`config.mk`:
```
export PLATFORM = ihp-sg13g2
export DESIGN_NAME = debounce_multi
export DESIGN_NICKNAME = d
export VERILOG_FILES = /design/src/rtl/debounce_pkg.sv /design/src/rtl/debounce_ch.sv /design/src/rtl/debounce_multi.sv
export SDC_FILE = /design/constraint.sdc
export NUM_CORES = 1
export LEC_CHECK = 0
export ABC_AREA = 1
export BUFFER_PORTS_ARGS = -buffer_cell sg13g2_buf_2
export CELL_PAD_IN_SITES_DETAIL_PLACEMENT = 0
export CELL_PAD_IN_SITES_GLOBAL_PLACEMENT = 1
export CORE_MARGIN = 22
export CORE_UTILIZATION = 35
export CTS_CLUSTER_SIZE = 8
export DETAILED_ROUTE_END_ITERATION = 16
export PLACE_DENSITY_LB_ADDON = 0.1
export RECOVER_POWER = 25
export SYNTH_ARGS = -nofsm -noshare
export SYNTH_HDL_FRONTEND = slang
export SYNTH_SLANG_ARGS = --single-unit
```
`constraint.sdc`:
```
create_clock -name clk -period 1.8 [get_ports clk]
set_clock_uncertainty 0.1 [all_clocks]
set_input_delay 0.45 -clock clk [delete_from_list [all_inputs] [get_ports clk]]
set_output_delay 0.45 -clock clk [all_outputs]
set_load 0.01 [all_outputs]
```
`src/rtl/debounce_pkg.sv`:
```
// Shared types and default constants for the multi-channel button debouncer.
// The repeat FSM enum is only referenced when DEBOUNCE_REPEAT_EN is defined.
package debounce_pkg;

  typedef enum logic [1:0] {
    IDLE   = 2'd0,
    HOLD   = 2'd1,
    REPEAT = 2'd2
  } rpt_state_e;

  localparam int DEBOUNCE_10MS_100MHZ = 1_000_000;
  localparam int SYNC_STAGES_DEFAULT  = 2;

endpackage

```
`src/rtl/debounce_ch.sv`:
```
// One button channel: synchroniser, stability filter, press/release pulses.
// Define DEBOUNCE_REPEAT_EN to add the hold/auto-repeat state machine.
module debounce_ch
  import debounce_pkg::*;
#(
  parameter int DEBOUNCE_CYCLES = DEBOUNCE_10MS_100MHZ,
  parameter int SYNC_STAGES     = SYNC_STAGES_DEFAULT,
  parameter bit ACTIVE_LOW      = 1'b0,
  parameter int HOLD_CYCLES     = 50_000_000,
  parameter int REPEAT_CYCLES   = 10_000_000
) (
  input  logic clk,
  input  logic rst,
  input  logic btn_in,
  output logic btn_level,
  output logic btn_press,
  output logic btn_release,
  output logic btn_repeat,
  output logic press_nxt
);

  localparam int CNT_W = $clog2(DEBOUNCE_CYCLES + 1);

  logic [SYNC_STAGES-1:0] sync_q;
  logic                   pressed;
  logic [CNT_W-1:0]       cnt_q;
  logic                   stable_q;
  logic                   stable_d;

  // Reset loads the released pin level so no false edge appears after reset.
  always_ff @(posedge clk) begin
    if (rst) sync_q <= {SYNC_STAGES{ACTIVE_LOW}};
    else     sync_q <= {sync_q[SYNC_STAGES-2:0], btn_in};
  end

  assign pressed = sync_q[SYNC_STAGES-1] ^ ACTIVE_LOW;

  always_ff @(posedge clk) begin
    if (rst) begin
      cnt_q    <= '0;
      stable_q <= 1'b0;
    end else if (pressed == stable_q) begin
      cnt_q    <= '0;
    end else if (cnt_q == CNT_W'(DEBOUNCE_CYCLES - 1)) begin
      stable_q <= pressed;
      cnt_q    <= '0;
    end else begin
      cnt_q    <= cnt_q + 1'b1;
    end
  end

  // Pulses land one cycle after the level change.
  assign press_nxt = stable_q & ~stable_d;
  assign btn_level = stable_q;

  always_ff @(posedge clk) begin
    if (rst) begin
      stable_d    <= 1'b0;
      btn_press   <= 1'b0;
      btn_release <= 1'b0;
    end else begin
      stable_d    <= stable_q;
      btn_press   <= press_nxt;
      btn_release <= ~stable_q & stable_d;
    end
  end

`ifdef DEBOUNCE_REPEAT_EN
  localparam int RPT_MAX = (HOLD_CYCLES > REPEAT_CYCLES) ? HOLD_CYCLES : REPEAT_CYCLES;
  localparam int HCNT_W  = $clog2(RPT_MAX + 1);

  rpt_state_e        state_q, state_nxt;
  logic [HCNT_W-1:0] hcnt_q, hcnt_nxt;
  logic              rpt_nxt;

  always_ff @(posedge clk) begin
    if (rst) begin
      state_q    <= IDLE;
      hcnt_q     <= '0;
      btn_repeat <= 1'b0;
    end else begin
      state_q    <= state_nxt;
      hcnt_q     <= hcnt_nxt;
      btn_repeat <= rpt_nxt;
    end
  end

  // One counter times the initial hold and then each repeat period.
  always_comb begin
    state_nxt = state_q;
    hcnt_nxt  = '0;
    rpt_nxt   = 1'b0;
    if (!stable_q) begin
      state_nxt = IDLE;
    end else begin
      case (state_q)
        IDLE: if (press_nxt) state_nxt = HOLD;
        HOLD: begin
          if (hcnt_q == HCNT_W'(HOLD_CYCLES - 1)) begin
            state_nxt = REPEAT;
            rpt_nxt   = 1'b1;
          end else begin
            hcnt_nxt  = hcnt_q + 1'b1;
          end
        end
        REPEAT: begin
          if (hcnt_q == HCNT_W'(REPEAT_CYCLES - 1)) rpt_nxt  = 1'b1;
          else                                      hcnt_nxt = hcnt_q + 1'b1;
        end
        default: state_nxt = IDLE;
      endcase
    end
  end
`else
  logic unused_rpt;
  assign unused_rpt = ^{HOLD_CYCLES, REPEAT_CYCLES};
  assign btn_repeat = 1'b0;
`endif

endmodule

```
`src/rtl/debounce_multi.sv`:
```
// NUM_CH independent debounced buttons plus a registered any-press flag.
// Auto-repeat is present only when DEBOUNCE_REPEAT_EN is defined.
module debounce_multi
  import debounce_pkg::*;
#(
  parameter int NUM_CH          = 4,
  parameter int DEBOUNCE_CYCLES = DEBOUNCE_10MS_100MHZ,
  parameter int SYNC_STAGES     = SYNC_STAGES_DEFAULT,
  parameter bit ACTIVE_LOW      = 1'b0,
  parameter int HOLD_CYCLES     = 50_000_000,
  parameter int REPEAT_CYCLES   = 10_000_000
) (
  input  logic              clk,
  input  logic              rst,
  input  logic [NUM_CH-1:0] btn_in,
  output logic [NUM_CH-1:0] btn_level,
  output logic [NUM_CH-1:0] btn_press,
  output logic [NUM_CH-1:0] btn_release,
  output logic [NUM_CH-1:0] btn_repeat,
  output logic              any_press
);

  logic [NUM_CH-1:0] press_nxt;

  for (genvar i = 0; i < NUM_CH; i++) begin : g_ch
    debounce_ch #(
      .DEBOUNCE_CYCLES (DEBOUNCE_CYCLES),
      .SYNC_STAGES     (SYNC_STAGES),
      .ACTIVE_LOW      (ACTIVE_LOW),
      .HOLD_CYCLES     (HOLD_CYCLES),
      .REPEAT_CYCLES   (REPEAT_CYCLES)
    ) u_ch (
      .clk         (clk),
      .rst         (rst),
      .btn_in      (btn_in[i]),
      .btn_level   (btn_level[i]),
      .btn_press   (btn_press[i]),
      .btn_release (btn_release[i]),
      .btn_repeat  (btn_repeat[i]),
      .press_nxt   (press_nxt[i])
    );
  end

  // Built from the same next-state terms so it rises with btn_press.
  always_ff @(posedge clk) begin
    if (rst) any_press <= 1'b0;
    else     any_press <= |press_nxt;
  end

endmodule

```
==> summary.txt, run 1 <==
Drt
  – ANT nets after route: 0
  – DR iter-0 viols: 100
  – WL/cell: 16.7 um
  – Via-to-Cell Ratio: 4.87
  – Final wirelength: 11700 um
  – DRC Markers: 0
  – 1st-pass router iterations: 4
  – DR vias: 3415

Pwr
  – Psw: 0.000716 W
  – Part of the power in registers: 60.5%
  – Static Leak: 879 nW
  – Switching Share: 13.7%
  – Pwr/cell area: 494 nW/um^2
  – Gate power share: 1.1%
  – Clock share of power: 38.3%
  – Int Pwr: 0.00453 W
  – Maximum vdd drop: 8920 uV

Synthesis
  – Synth top cells by count: dfrbpq_1, nor2_1, inv_1
  – Synthesized area: 8490 um^2
  – Synthesized instance count: 510
  – Most frequent cell after synthesis: dfrbpq_1
  – Sequential fraction of the synthesis area: 60.6%
  – Synth top area share: 60.6%
  – Most used DFF post-synth: dfrbpq_1
  – Yosys warnings: 1
  – Synth Area per Inst: 16.7 um^2
  – Largest cells by area after synthesis: dfrbpq_1, nor2_1, nor3_1, inv_1, nor3_2
  – Post-synth top area cell: dfrbpq_1
  – Unique masters post-synth: 24
  – FF+latch count, synth: 105

Floorplanning
  – TAP cells: 0
  – Die area: 39900 um^2
  – IO Pins: 23
  – Row count: 41
  – Die width: 200 um
  – Initial Util: 35.2%
  – Die height: 200 um
  – Core area: 24100 um^2

Global route
  – All-Layer GR Usage: 4.29%
  – First-pass GRT wire length: 19600 um
  – Global route total overflow: 0
  – Initial antenna violation count: 0
  – Vias in the first global route: 3527
  – Largest net degree at the start of global routing: 17

Final layout
  – Synthesis-to-finish area growth: 25.0%
  – Filler cell count: 1495
  – Area of the multi-input gates: 2830 um^2
  – Nets: 702
  – Design Area, Final: 10600 um^2
  – Diodes inserted: 0
  – Post-Layout Cell Count: 701
  – Reg area: 5160 um^2
  – Share of layout cells above drive strength 1: 12.6%

Placement
  – Hpwl dp: 8760 um
  – Routability congestion estimate: 0.473
  – Number of port buffers: 18
  – DP Area: 9520 um^2
  – Placed Instances: 645

Worst setup path
  – Most used cell along the critical path: nor3_2
  – Crit path max-delay cell type: dfrbpq_2
  – Crit start category: register
  – CP max stage delay: 190 ps
  – Crit path required time: 1880 ps
  – Critical Path Source: g_ch[2].u_ch.cnt_q[0]$_SDFF_PP0_
  – Crit path kind: reg -> reg
  – CP Cell Sequence: nand2_2, nor3_2, nand4_1, buf_2, nor3_2, nand3_1, nor3_2, nand3_1, nor3_2, nand2_2, nand2b_1, nor2b_2
  – Number of cells on the critical path: 12
  – Critical Path End Type: register
  – Worst path bufs/invs: 1
  – FF-to-FF path depth: 12
  – CP delay by family, top: simple AND/OR/NAND/NOR gates
  – Crit Path Max Fanout: 4
  – Critical R2R Launch: g_ch[2].u_ch.cnt_q[0]$_SDFF_PP0_
  – Critical Path AT: 1860 ps

Clock network
  – CTS max path bufs: 2
  – CTS tree: done
  – Clock Latency Late Sink: 300 ps
  – H-Tree Level Count: 4
  – CTS Hold Bufs: 0
  – Clk root buf: buf_8
  – # clock sinks: 105
  – Reg clk slew, reported paths: 30 ps
  – Num CTS Buffers: 17

Outcome
  – Status: finished, violations left
  – Violated checks: fanout limit

STA
  – Setup violations, final: 0
  – Period utilization: 99.2%
  – RSZ-0062 raised after global routing: yes
  – Final min period: 1780 ps
  – Fmax: 0.560 GHz
  – Final Hold Fails: 0
  – Max-fanout violation count: 1
  – Max-slew headroom: 91.2%
  – Worst-margin pin slew: 221 ps
  – Max Slew Vio Count: 0

Worst hold path
  – Hold Path Stages: 1
  – HP Class: reg -> reg
  – Worst Hold Launch: g_ch[3].u_ch.sync_q[0]$_SDFF_PP0_

Flow run
  – MaxCap Viol Count: 0
## metal layers
metal	GRT usage, %	up-vias	routed length, um
Metal5	0	-	0
Metal4	0	0	49
Metal3	7.06	9	5160
Metal2	10.5	1423	6480
Metal1	-	1983	-
## what timing repair did
item                                    4_1_cts  5_1_grt
endpoints found under the setup margin        0       32
setup buffers                                 0       32
resized for setup                             0       23
## area by class of cell
type / count / area share (%)
Clock buffer: 17 / 7.06
Timing Repair Buffer: 83 / 6.03
Tie cell: 109 / 7.45
Clock inverter: 7 / 0.359
Sequential cell: 105 / 48.6
Inverter: 75 / 3.84
Multi-Input combinational cell: 305 / 26.7
## cell families (layout without fill, tap and decap cells)
logic type,count (synthesis),in the layout,synth area share [%]
AND/OR/NAND/NOR,283,283,30.1
flip-flops,105,105,60.6
buffers and inverters,98,182,6.77
AO/OA/AOI/OAI,22,22,2.35
other,2,109,0.171
## state kept, by name, summed over array words and instances (netlist names)
| signal | flops |
|---|---|
| any_press | 1 |
| g_ch.u_ch.btn_level | 4 |
| g_ch.u_ch.btn_press | 4 |
| g_ch.u_ch.btn_release | 4 |
| g_ch.u_ch.cnt_q | 80 |
| g_ch.u_ch.stable_d | 4 |
| g_ch.u_ch.sync_q | 8 |
## cells in the final DEF (no fill, tap or decap), drive strengths merged
master,count
a21oi,10
and2,4
and3,4
buf,100
dfrbpq,105
inv,82
nand2,37
nand2b,4
nand3,10
nand4,10
nor2,98
nor2b,23
nor3,83
nor4,6
o21ai,12
or4,4
tiehi,105
tielo,4
## final timing paths
path                                        to  slack [ps]
max          g_ch[2].u_ch.cnt_q[19]$_SDFF_PP0_          20
min          g_ch[3].u_ch.sync_q[1]$_SDFF_PP0_         160
max reg2reg  g_ch[2].u_ch.cnt_q[19]$_SDFF_PP0_          20
min reg2reg  g_ch[3].u_ch.sync_q[1]$_SDFF_PP0_         160
## power by group through the flow
stage | Sequential, W | Clock [W] | Combinational, W
after global routing | 0.00317 | 0.00216 | 0.0000708
after CTS | 0.00317 | 0.00208 | 0.0000562
final | 0.00317 | 0.00201 | 0.0000592
after floorplan | 0.00320 | 0 | 0.0000442
after detailed placement | 0.00320 | 0 | 0.0000561
after global placement | 0.00320 | 0 | 0.0000557
## per-stage QoR
stage | TNS [ps] | util [%] | worst slack [ps] | hold slack [ps] | power (W)
after floorplan | 0 | - | 141 | 142 | 0.00324
after global placement | 0 | 39.5 | 66.7 | 150 | 0.00326
after detailed placement | 0 | 39.5 | 40.9 | 149 | 0.00326
after CTS | 0 | 42.8 | 33.0 | 144 | 0.00530
after global routing | -755 | 44.1 | -114 | 162 | 0.00540
final | 0 | 44.1 | 15.2 | 157 | 0.00524
Note: power is estimated with default switching activity, not from simulation.
==> inputs of run 2 (changes only) <==
--- a/config.mk
+++ b/config.mk
@@ -10,7 +10,7 @@
 export CELL_PAD_IN_SITES_DETAIL_PLACEMENT = 0
 export CELL_PAD_IN_SITES_GLOBAL_PLACEMENT = 1
 export CORE_MARGIN = 22
-export CORE_UTILIZATION = 35
+export CORE_UTILIZATION = 44
 export CTS_CLUSTER_SIZE = 8
 export DETAILED_ROUTE_END_ITERATION = 16
 export PLACE_DENSITY_LB_ADDON = 0.1
==> summary.txt, run 2 (synthesis gave the netlist of run 1 again) <==
Floorplanning
  – TAP cells: 0 (unchanged)
  – Die width: 183 um (-8.4%)
  – Die height: 183 um (-8.4%)
  – Die area: 33500 um^2 (-16%)
  – Core area: 18900 um^2 (-22%)
  – Row count: 36 (-12%)
  – IO Pins: 23 (unchanged)
  – Initial Util: 45.0% (+9.8 points)

Drt
  – WL/cell: 16.4 um (-1.5%)
  – WL Metal2: 6400 um (-1.2%)
  – 1st-pass router iterations: 4 (unchanged)
  – DR iter-0 viols: 134 (+34%)
  – DRC Markers: 0 (unchanged)
  – Final wirelength: 11400 um (-2.1%)
  – Metal3 WL: 4860 um (-5.8%)
  – ANT nets after route: 0 (unchanged)
  – Metal4 wire length: 180 um (+270%)
  – Via-to-Cell Ratio: 4.93 (+1.2%)
  – DR vias: 3437 (+0.64%)

Placement
  – Number of port buffers: 18 (unchanged)
  – Routability congestion estimate: 0.509 (+7.8%)
  – Placed Instances: 647 (+0.31%)
  – Hpwl dp: 8460 um (-3.4%)

STA
  – Setup violations, final: 0 (unchanged)
  – Max-fanout violation count: 1 (unchanged)
  – Period utilization: 95.3% (-3.8 points)
  – Final min period: 1720 ps (-68.8 ps)
  – Max Slew Vio Count: 0 (unchanged)
  – Fin Hold WS: 156 ps (-0.617 ps)
  – Max-slew headroom: 91.6% (+0.43 points)
  – Fmax: 0.583 GHz (+4.0%)
  – Worst-margin pin slew: 211 ps (-10.7 ps)
  – RSZ-0062 raised after global routing: yes
  – Final Hold Fails: 0 (unchanged)
  – TNS Setup: 0 ps (unchanged)

Worst setup path
  – FF-to-FF path depth: 16 (+4)
  – Crit path capture: g_ch[1].u_ch.cnt_q[17]$_SDFF_PP0_
  – Critical Path AT: 1790 ps (-70 ps)
  – Critical Path End Type: register
  – Crit Path Max Fanout: 4 (unchanged)
  – Reg2reg end: g_ch[1].u_ch.cnt_q[17]$_SDFF_PP0_
  – Crit path kind: reg -> reg
  – Crit path required time: 1880 ps (about the same)
  – Register-to-register setup slack: 80 ps (+70 ps)
  – Critical Path Source: g_ch[1].u_ch.cnt_q[1]$_SDFF_PP0_
  – Critical R2R Launch: g_ch[1].u_ch.cnt_q[1]$_SDFF_PP0_
  – Crit start category: register

Clock network
  – Reg clk slew, reported paths: 30 ps (about the same)
  – Clock Latency Late Sink: 290 ps (about the same)
  – # clock sinks: 105 (unchanged)
  – H-Tree Level Count: 4 (unchanged)
  – Num CTS Buffers: 17 (unchanged)
  – CTS max path bufs: 2 (unchanged)
  – CTS tree: done
  – Clk root buf: buf_8

Global route
  – All-Layer GR Usage: 4.83% (+0.54 points)
  – Largest net degree at the start of global routing: 17 (unchanged)
  – Vias in the first global route: 3429 (-2.8%)
  – Initial antenna violation count: 0 (unchanged)
  – Global route total overflow: 0 (unchanged)
  – First-pass GRT wire length: 19000 um (-2.9%)

Final layout
  – Share of layout cells above drive strength 1: 12.2% (-0.36 points)
  – Synthesis-to-finish area growth: 24.6%
  – Post-Layout Cell Count: 697 (-0.57%)
  – Most common cell after layout, fill and taps aside: tiehi
  – Nets: 698 (-0.57%)
  – Most frequent cells in the layout: tiehi, dfrbpq_1, nor2_1
  – Largest register by flop count: g_ch.u_ch.cnt_q
  – Max FFs per register: 80 (unchanged)
  – Diodes inserted: 0 (unchanged)
  – Largest registers: g_ch.u_ch.cnt_q (80), g_ch.u_ch.sync_q (8)

Pwr
  – Maximum vdd drop: 5550 uV (-38%)
  – Pwr/cell area: 495 nW/um^2 (+0.22%)
  – Static Leak: 564 nW (-36%)

Outcome
  – Status: finished, violations left
  – Violated checks: fanout limit

Flow run
  – MaxCap Viol Count: 0 (unchanged)

Worst hold path
  – HP Class: reg -> reg
## run 2: changes by cell type in the layout (fill, tap and decap cells not counted), sizes merged
cell / before / now
buf: 100 / 96
## run 2: critical path, cell delays in order, from the launching register on
cell      delay, ps
dfrbpq_2        190
nand2_2          60
nor2b_2          80
nand2_2          70
nor2b_2          80
nand2_2          80
nor2b_2          80
nand2_2          70
nor3_2          120
nand2_2          70
nor2b_2          80
nand2_2          90
nor4_2          150
buf_2           130
nand2b_1         70
nand2_1          40
nor2_1           30
## run 2: what timing repair did
item / CTS / global route
pin swaps: 1 / 11
hold buffers: 0 / 0
endpoints found under the setup margin: 1 / 21
setup buffers: 3 / 23
endpoints found under the hold margin: 0 / 0
resized for setup: 2 / 19
## run 2: metal layers
| metal | GRT usage (%) | up-vias | share of wire [%] |
|---|---|---|---|
| Metal5 | 0 | - | 0 |
| Metal4 | 0 | 0 | 1.6 |
| Metal3 | 7.86 | 30 | 42 |
| Metal2 | 11.9 | 1433 | 56 |
| Metal1 | - | 1974 | - |
## run 2: area by class of cell
type | instances | area (um^2)
fillers | 1041 | 8290
flip-flops and latches | 105 | 5160
multi-input cells | 305 | 2820
tie cells | 109 | 791
clock buffers | 17 | 749
repair buffers | 79 | 622
inverters | 75 | 410
clock inverters | 7 | 38.1
## run 2: per-stage QoR
step                power [W]  setup slack, ps  cell area [um^2]  utilization (%)
floorplan             0.00324              141              9270                -
global placement      0.00326             45.0              9550             50.6
detailed placement    0.00326            -6.38              9550             50.6
CTS                   0.00528             15.6             10400             54.9
global route          0.00538            -62.2             10600             56.1
finish                0.00524             84.0             10600             56.1
## run 2: power by group
group,internal [W],switching [W],total (W)
registers,0.00317,0.00000327,0.00317
logic,0.0000139,0.0000455,0.0000594
clock network,0.00134,0.000663,0.00200
## run 2: worst min-delay path by stage
| stage | from | endpoint | cells past startpoint |
|---|---|---|---|
| 2_1_floorplan | g_ch[2].u_ch.stable_d$_SDFF_PP0_ | g_ch[2].u_ch.btn_press$_SDFF_PP0_ | 1 |
| 3_3_place_gp | g_ch[2].u_ch.sync_q[0]$_SDFF_PP0_ | g_ch[2].u_ch.sync_q[1]$_SDFF_PP0_ | 1 |
| 3_5_place_dp | g_ch[2].u_ch.sync_q[0]$_SDFF_PP0_ | g_ch[2].u_ch.sync_q[1]$_SDFF_PP0_ | 1 |
| 4_1_cts | g_ch[3].u_ch.sync_q[0]$_SDFF_PP0_ | g_ch[3].u_ch.sync_q[1]$_SDFF_PP0_ | 1 |
| 5_1_grt | g_ch[3].u_ch.sync_q[0]$_SDFF_PP0_ | g_ch[3].u_ch.sync_q[1]$_SDFF_PP0_ | 1 |
| 6_report | g_ch[2].u_ch.sync_q[0]$_SDFF_PP0_ | g_ch[2].u_ch.sync_q[1]$_SDFF_PP0_ | 1 |
==> inputs of run 3 (changes only) <==
--- a/config.mk
+++ b/config.mk
@@ -10,11 +10,13 @@
 export CELL_PAD_IN_SITES_DETAIL_PLACEMENT = 0
 export CELL_PAD_IN_SITES_GLOBAL_PLACEMENT = 1
 export CORE_MARGIN = 22
-export CORE_UTILIZATION = 44
+export CORE_UTILIZATION = 52
 export CTS_CLUSTER_SIZE = 8
 export DETAILED_ROUTE_END_ITERATION = 16
 export PLACE_DENSITY_LB_ADDON = 0.1
 export RECOVER_POWER = 25
 export SYNTH_ARGS = -nofsm -noshare
 export SYNTH_HDL_FRONTEND = slang
+export SYNTH_HIERARCHICAL = 1
 export SYNTH_SLANG_ARGS = --single-unit
+export TNS_END_PERCENT = 100
==> constraint.sdc (replaced) <==
create_clock -name clk -period 2.1 [get_ports clk]
set_clock_uncertainty 0.1 [all_clocks]
set_input_delay 0.525 -clock clk [delete_from_list [all_inputs] [get_ports clk]]
set_output_delay 0.525 -clock clk [all_outputs]
set_load 0.01 [all_outputs]
==> summary.txt, run 3 <==
Worst setup path
  – Crit path kind: reg -> reg
  – Critical Path AT: 1850 ps (+60 ps)
  – Crit path required time: 2220 ps (+340 ps)
  – Crit Path Max Fanout: 4 (unchanged)
  – Reg2reg end: g_ch[0].u_ch/cnt_q[17]$_SDFF_PP0_
  – FF-to-FF path depth: 10 (-6)
  – Crit start category: register
  – Register-to-register setup slack: 360 ps (+280 ps)
  – Critical Path End Type: register
  – Critical R2R Launch: g_ch[0].u_ch/cnt_q[0]$_SDFF_PP0_

Outcome
  – Violated checks: fanout limit
  – Status: finished, violations left

Placement
  – Routability congestion estimate: 0.492 (-3.3%)
  – Hpwl dp: 8810 um (+4.2%)
  – Post-Place Worst Slack: 372 ps (+379 ps)
  – Number of port buffers: 18 (unchanged)
  – Placed Instances: 666 (+2.9%)

Synthesis
  – Synth top area share: 58.6% (-2.0 points)
  – Yosys warnings: 7 (+6)
  – Synthesized area: 8780 um^2 (+3.4%)
  – Post-synth top area cell: dfrbpq_1
  – Most used DFF post-synth: dfrbpq_1
  – Synthesized instance count: 545 (+6.9%)
  – Most frequent cell after synthesis: inv_1
  – FF+latch count, synth: 105 (unchanged)
  – Unique masters post-synth: 20 (-17%)
  – Sequential fraction of the synthesis area: 58.6% (-2.0 points)
  – Synth top cells by count: inv_1, dfrbpq_1, nor2_1
  – Largest cells by area after synthesis: dfrbpq_1, nor2_1, nor3_1, inv_1, nor3_2
  – Synth Area per Inst: 16.1 um^2 (-3.3%)

Drt
  – DR iter-0 viols: 118 (-12%)
  – DRC Markers: 0 (unchanged)
  – ANT nets after route: 0 (unchanged)
  – DR vias: 3527 (+2.6%)
  – 1st-pass router iterations: 4 (unchanged)
  – Via-to-Cell Ratio: 5.11 (+3.7%)
  – Final wirelength: 11400 um (-0.62%)
  – WL/cell: 16.5 um (+0.39%)

Global route
  – First-pass GRT wire length: 19700 um (+3.9%)
  – Largest net degree at the start of global routing: 17 (unchanged)
  – Metal4 Use GR: 0% (unchanged)
  – GRT Metal3 Usage: 8.61% (+0.75 points)
  – Initial antenna violation count: 0 (unchanged)
  – Metal2 usage: 13.8% (+1.9 points)
  – All-Layer GR Usage: 5.46% (+0.63 points)
  – Vias in the first global route: 3579 (+4.4%)
  – Global route total overflow: 0 (unchanged)
  – GRT Max-Usage Layer: Metal2

STA
  – Fin Hold WS: 160 ps (+3.63 ps)
  – RSZ-0062 raised after global routing: no
  – Final WS setup: 365 ps (+281 ps)
  – TNS Setup: 0 ps (unchanged)
  – Max Slew Vio Count: 0 (unchanged)
  – Worst-margin pin slew: 326 ps (+116 ps)
  – Final Hold Fails: 0 (unchanged)
  – Final min period: 1740 ps (+19.1 ps)
  – Fmax: 0.576 GHz (-1.1%)
  – Period utilization: 82.6% (-13 points)
  – Max-fanout violation count: 1 (unchanged)
  – Max-slew headroom: 87.0% (-4.6 points)
  – Setup violations, final: 0 (unchanged)

Pwr
  – Maximum vdd drop: 3660 uV (-34%)
  – Pwr/cell area: 378 nW/um^2 (-24%)
  – Static Leak: 445 nW (-21%)

Clock network
  – Clk root buf: buf_4
  – Setup Buffers After CTS: 0 (-3)
  – CTS Hold Bufs: 0 (unchanged)
  – Reg clk slew, reported paths: 40 ps (about the same)
  – H-Tree Level Count: 4 (unchanged)
  – CTS max path bufs: 2 (unchanged)
  – Num CTS Buffers: 17 (unchanged)
  – Post-CTS Resized: 0 (-2)
  – Clock Latency Late Sink: 340 ps (+50 ps)
  – CTS tree: done
  – # clock sinks: 105 (unchanged)

Worst hold path
  – Hold EP: g_ch[1].u_ch/sync_q[1]$_SDFF_PP0_
  – Worst Hold Launch: g_ch[1].u_ch/sync_q[0]$_SDFF_PP0_
  – HP Class: reg -> reg
  – Hold Path Stages: 1 (unchanged)

Final layout
  – Post-Layout Cell Count: 690 (-1.0%)
  – Most frequent cells in the layout: inv_1, dfrbpq_1, tiehi
  – Filler cell count: 884 (-15%)
  – Share of layout cells above drive strength 1: 7.54% (-4.7 points)
  – Max FFs per register: 80 (unchanged)
  – Largest register by flop count: g_ch.u_ch/cnt_q
  – Nets: 691 (-1.0%)
  – Synthesis-to-finish area growth: 15.0%
  – Diodes inserted: 0 (unchanged)
  – Largest registers: g_ch.u_ch/cnt_q (80), g_ch.u_ch/sync_q (8)
  – Most common cell after layout, fill and taps aside: inv_1

Floorplanning
  – Die area: 30300 um^2 (-9.6%)
  – Die height: 174 um (-4.9%)
  – Initial Util: 52.7% (+7.7 points)
  – TAP cells: 0 (unchanged)
  – Die width: 174 um (-4.9%)
  – IO Pins: 23 (unchanged)
  – Core area: 16700 um^2 (-12%)
  – Row count: 34 (-5.6%)

Flow run
  – MaxCap Viol Count: 0 (unchanged)
run 3: changes by cell type in the layout (fill, tap and decap cells not counted), moves of 8 or more:
cell	before	now
buf_1	61	20
inv_1	81	115
buf_16	16	0
buf_8	1	16
nand4_1	10	24
nand2_2	12	0
a21oi_1	9	20
nor2b_2	8	0
nor3_2	16	24
run 3: cells by family after synthesis:
| logic type | Yosys count | share of synthesized area (%) |
|---|---|---|
| other cells | 9 | 0.744 |
| flops | 105 | 58.6 |
| buf+inv | 116 | 7.44 |
| simple gates | 278 | 29.3 |
| compound gates | 37 | 3.89 |
run 3: where the power goes:
group,total (W),internal (W),switching [W]
combinational,0.0000503,0.0000107,0.0000396
sequential,0.00271,0.00271,0.00000304
clock,0.00105,0.000585,0.000467
total,0.00382,0.00331,0.000509
run 3: area by class of cell:
type                    count  area [um^2]  share of cell area, %
clock buffers              17          392                   3.88
repair buffers             29          227                   2.25
multi-input cells         315         2910                   28.9
clock inverters             7         38.1                  0.377
flip-flops and latches    105         5140                   51.0
tie cells                 109          791                   7.84
inverters                 108          588                   5.82
run 3: critical path: stages, from the launching register on:
cell,delay [ps]
dfrbpq_1,210
nand2_1,90
nor3_2,120
nand4_1,180
nor3_2,140
nand4_1,190
nor3_2,150
nand3_1,190
nor2_1,130
nor2_1,60
nor2_1,50
run 3: metrics by stage:
stage	total power, W	utilization (%)	cell area [um^2]
after detailed placement	0.00279	58.1	9680
after global placement	0.00279	58.1	9680
after global routing	0.00392	60.6	10100
after CTS	0.00385	60.7	10100
after floorplan	0.00278	-	9510
final	0.00382	60.6	10100
run 3: worst max path at each step:
stage                                                start                                end  slack (ps)  cells after the start
after floorplan           g_ch[0].u_ch/cnt_q[1]$_SDFF_PP0_  g_ch[0].u_ch/cnt_q[18]$_SDFF_PP0_         670                      9
after global placement    g_ch[0].u_ch/cnt_q[0]$_SDFF_PP0_  g_ch[0].u_ch/cnt_q[17]$_SDFF_PP0_         380                     10
after detailed placement                               rst   g_ch[0].u_ch/cnt_q[1]$_SDFF_PP0_         370                      9
after CTS                 g_ch[3].u_ch/cnt_q[0]$_SDFF_PP0_  g_ch[3].u_ch/cnt_q[18]$_SDFF_PP0_         340                      9
after global routing      g_ch[0].u_ch/cnt_q[0]$_SDFF_PP0_  g_ch[0].u_ch/cnt_q[17]$_SDFF_PP0_         130                     10
final                     g_ch[0].u_ch/cnt_q[0]$_SDFF_PP0_  g_ch[0].u_ch/cnt_q[17]$_SDFF_PP0_         360                     10
run 3: per-layer routing:
layer / vias to the layer above / routed length (um)
Metal5: - / 0
Metal4: 0 / 115
Metal3: 37 / 4860
Metal2: 1477 / 6400
Metal1: 2013 / -
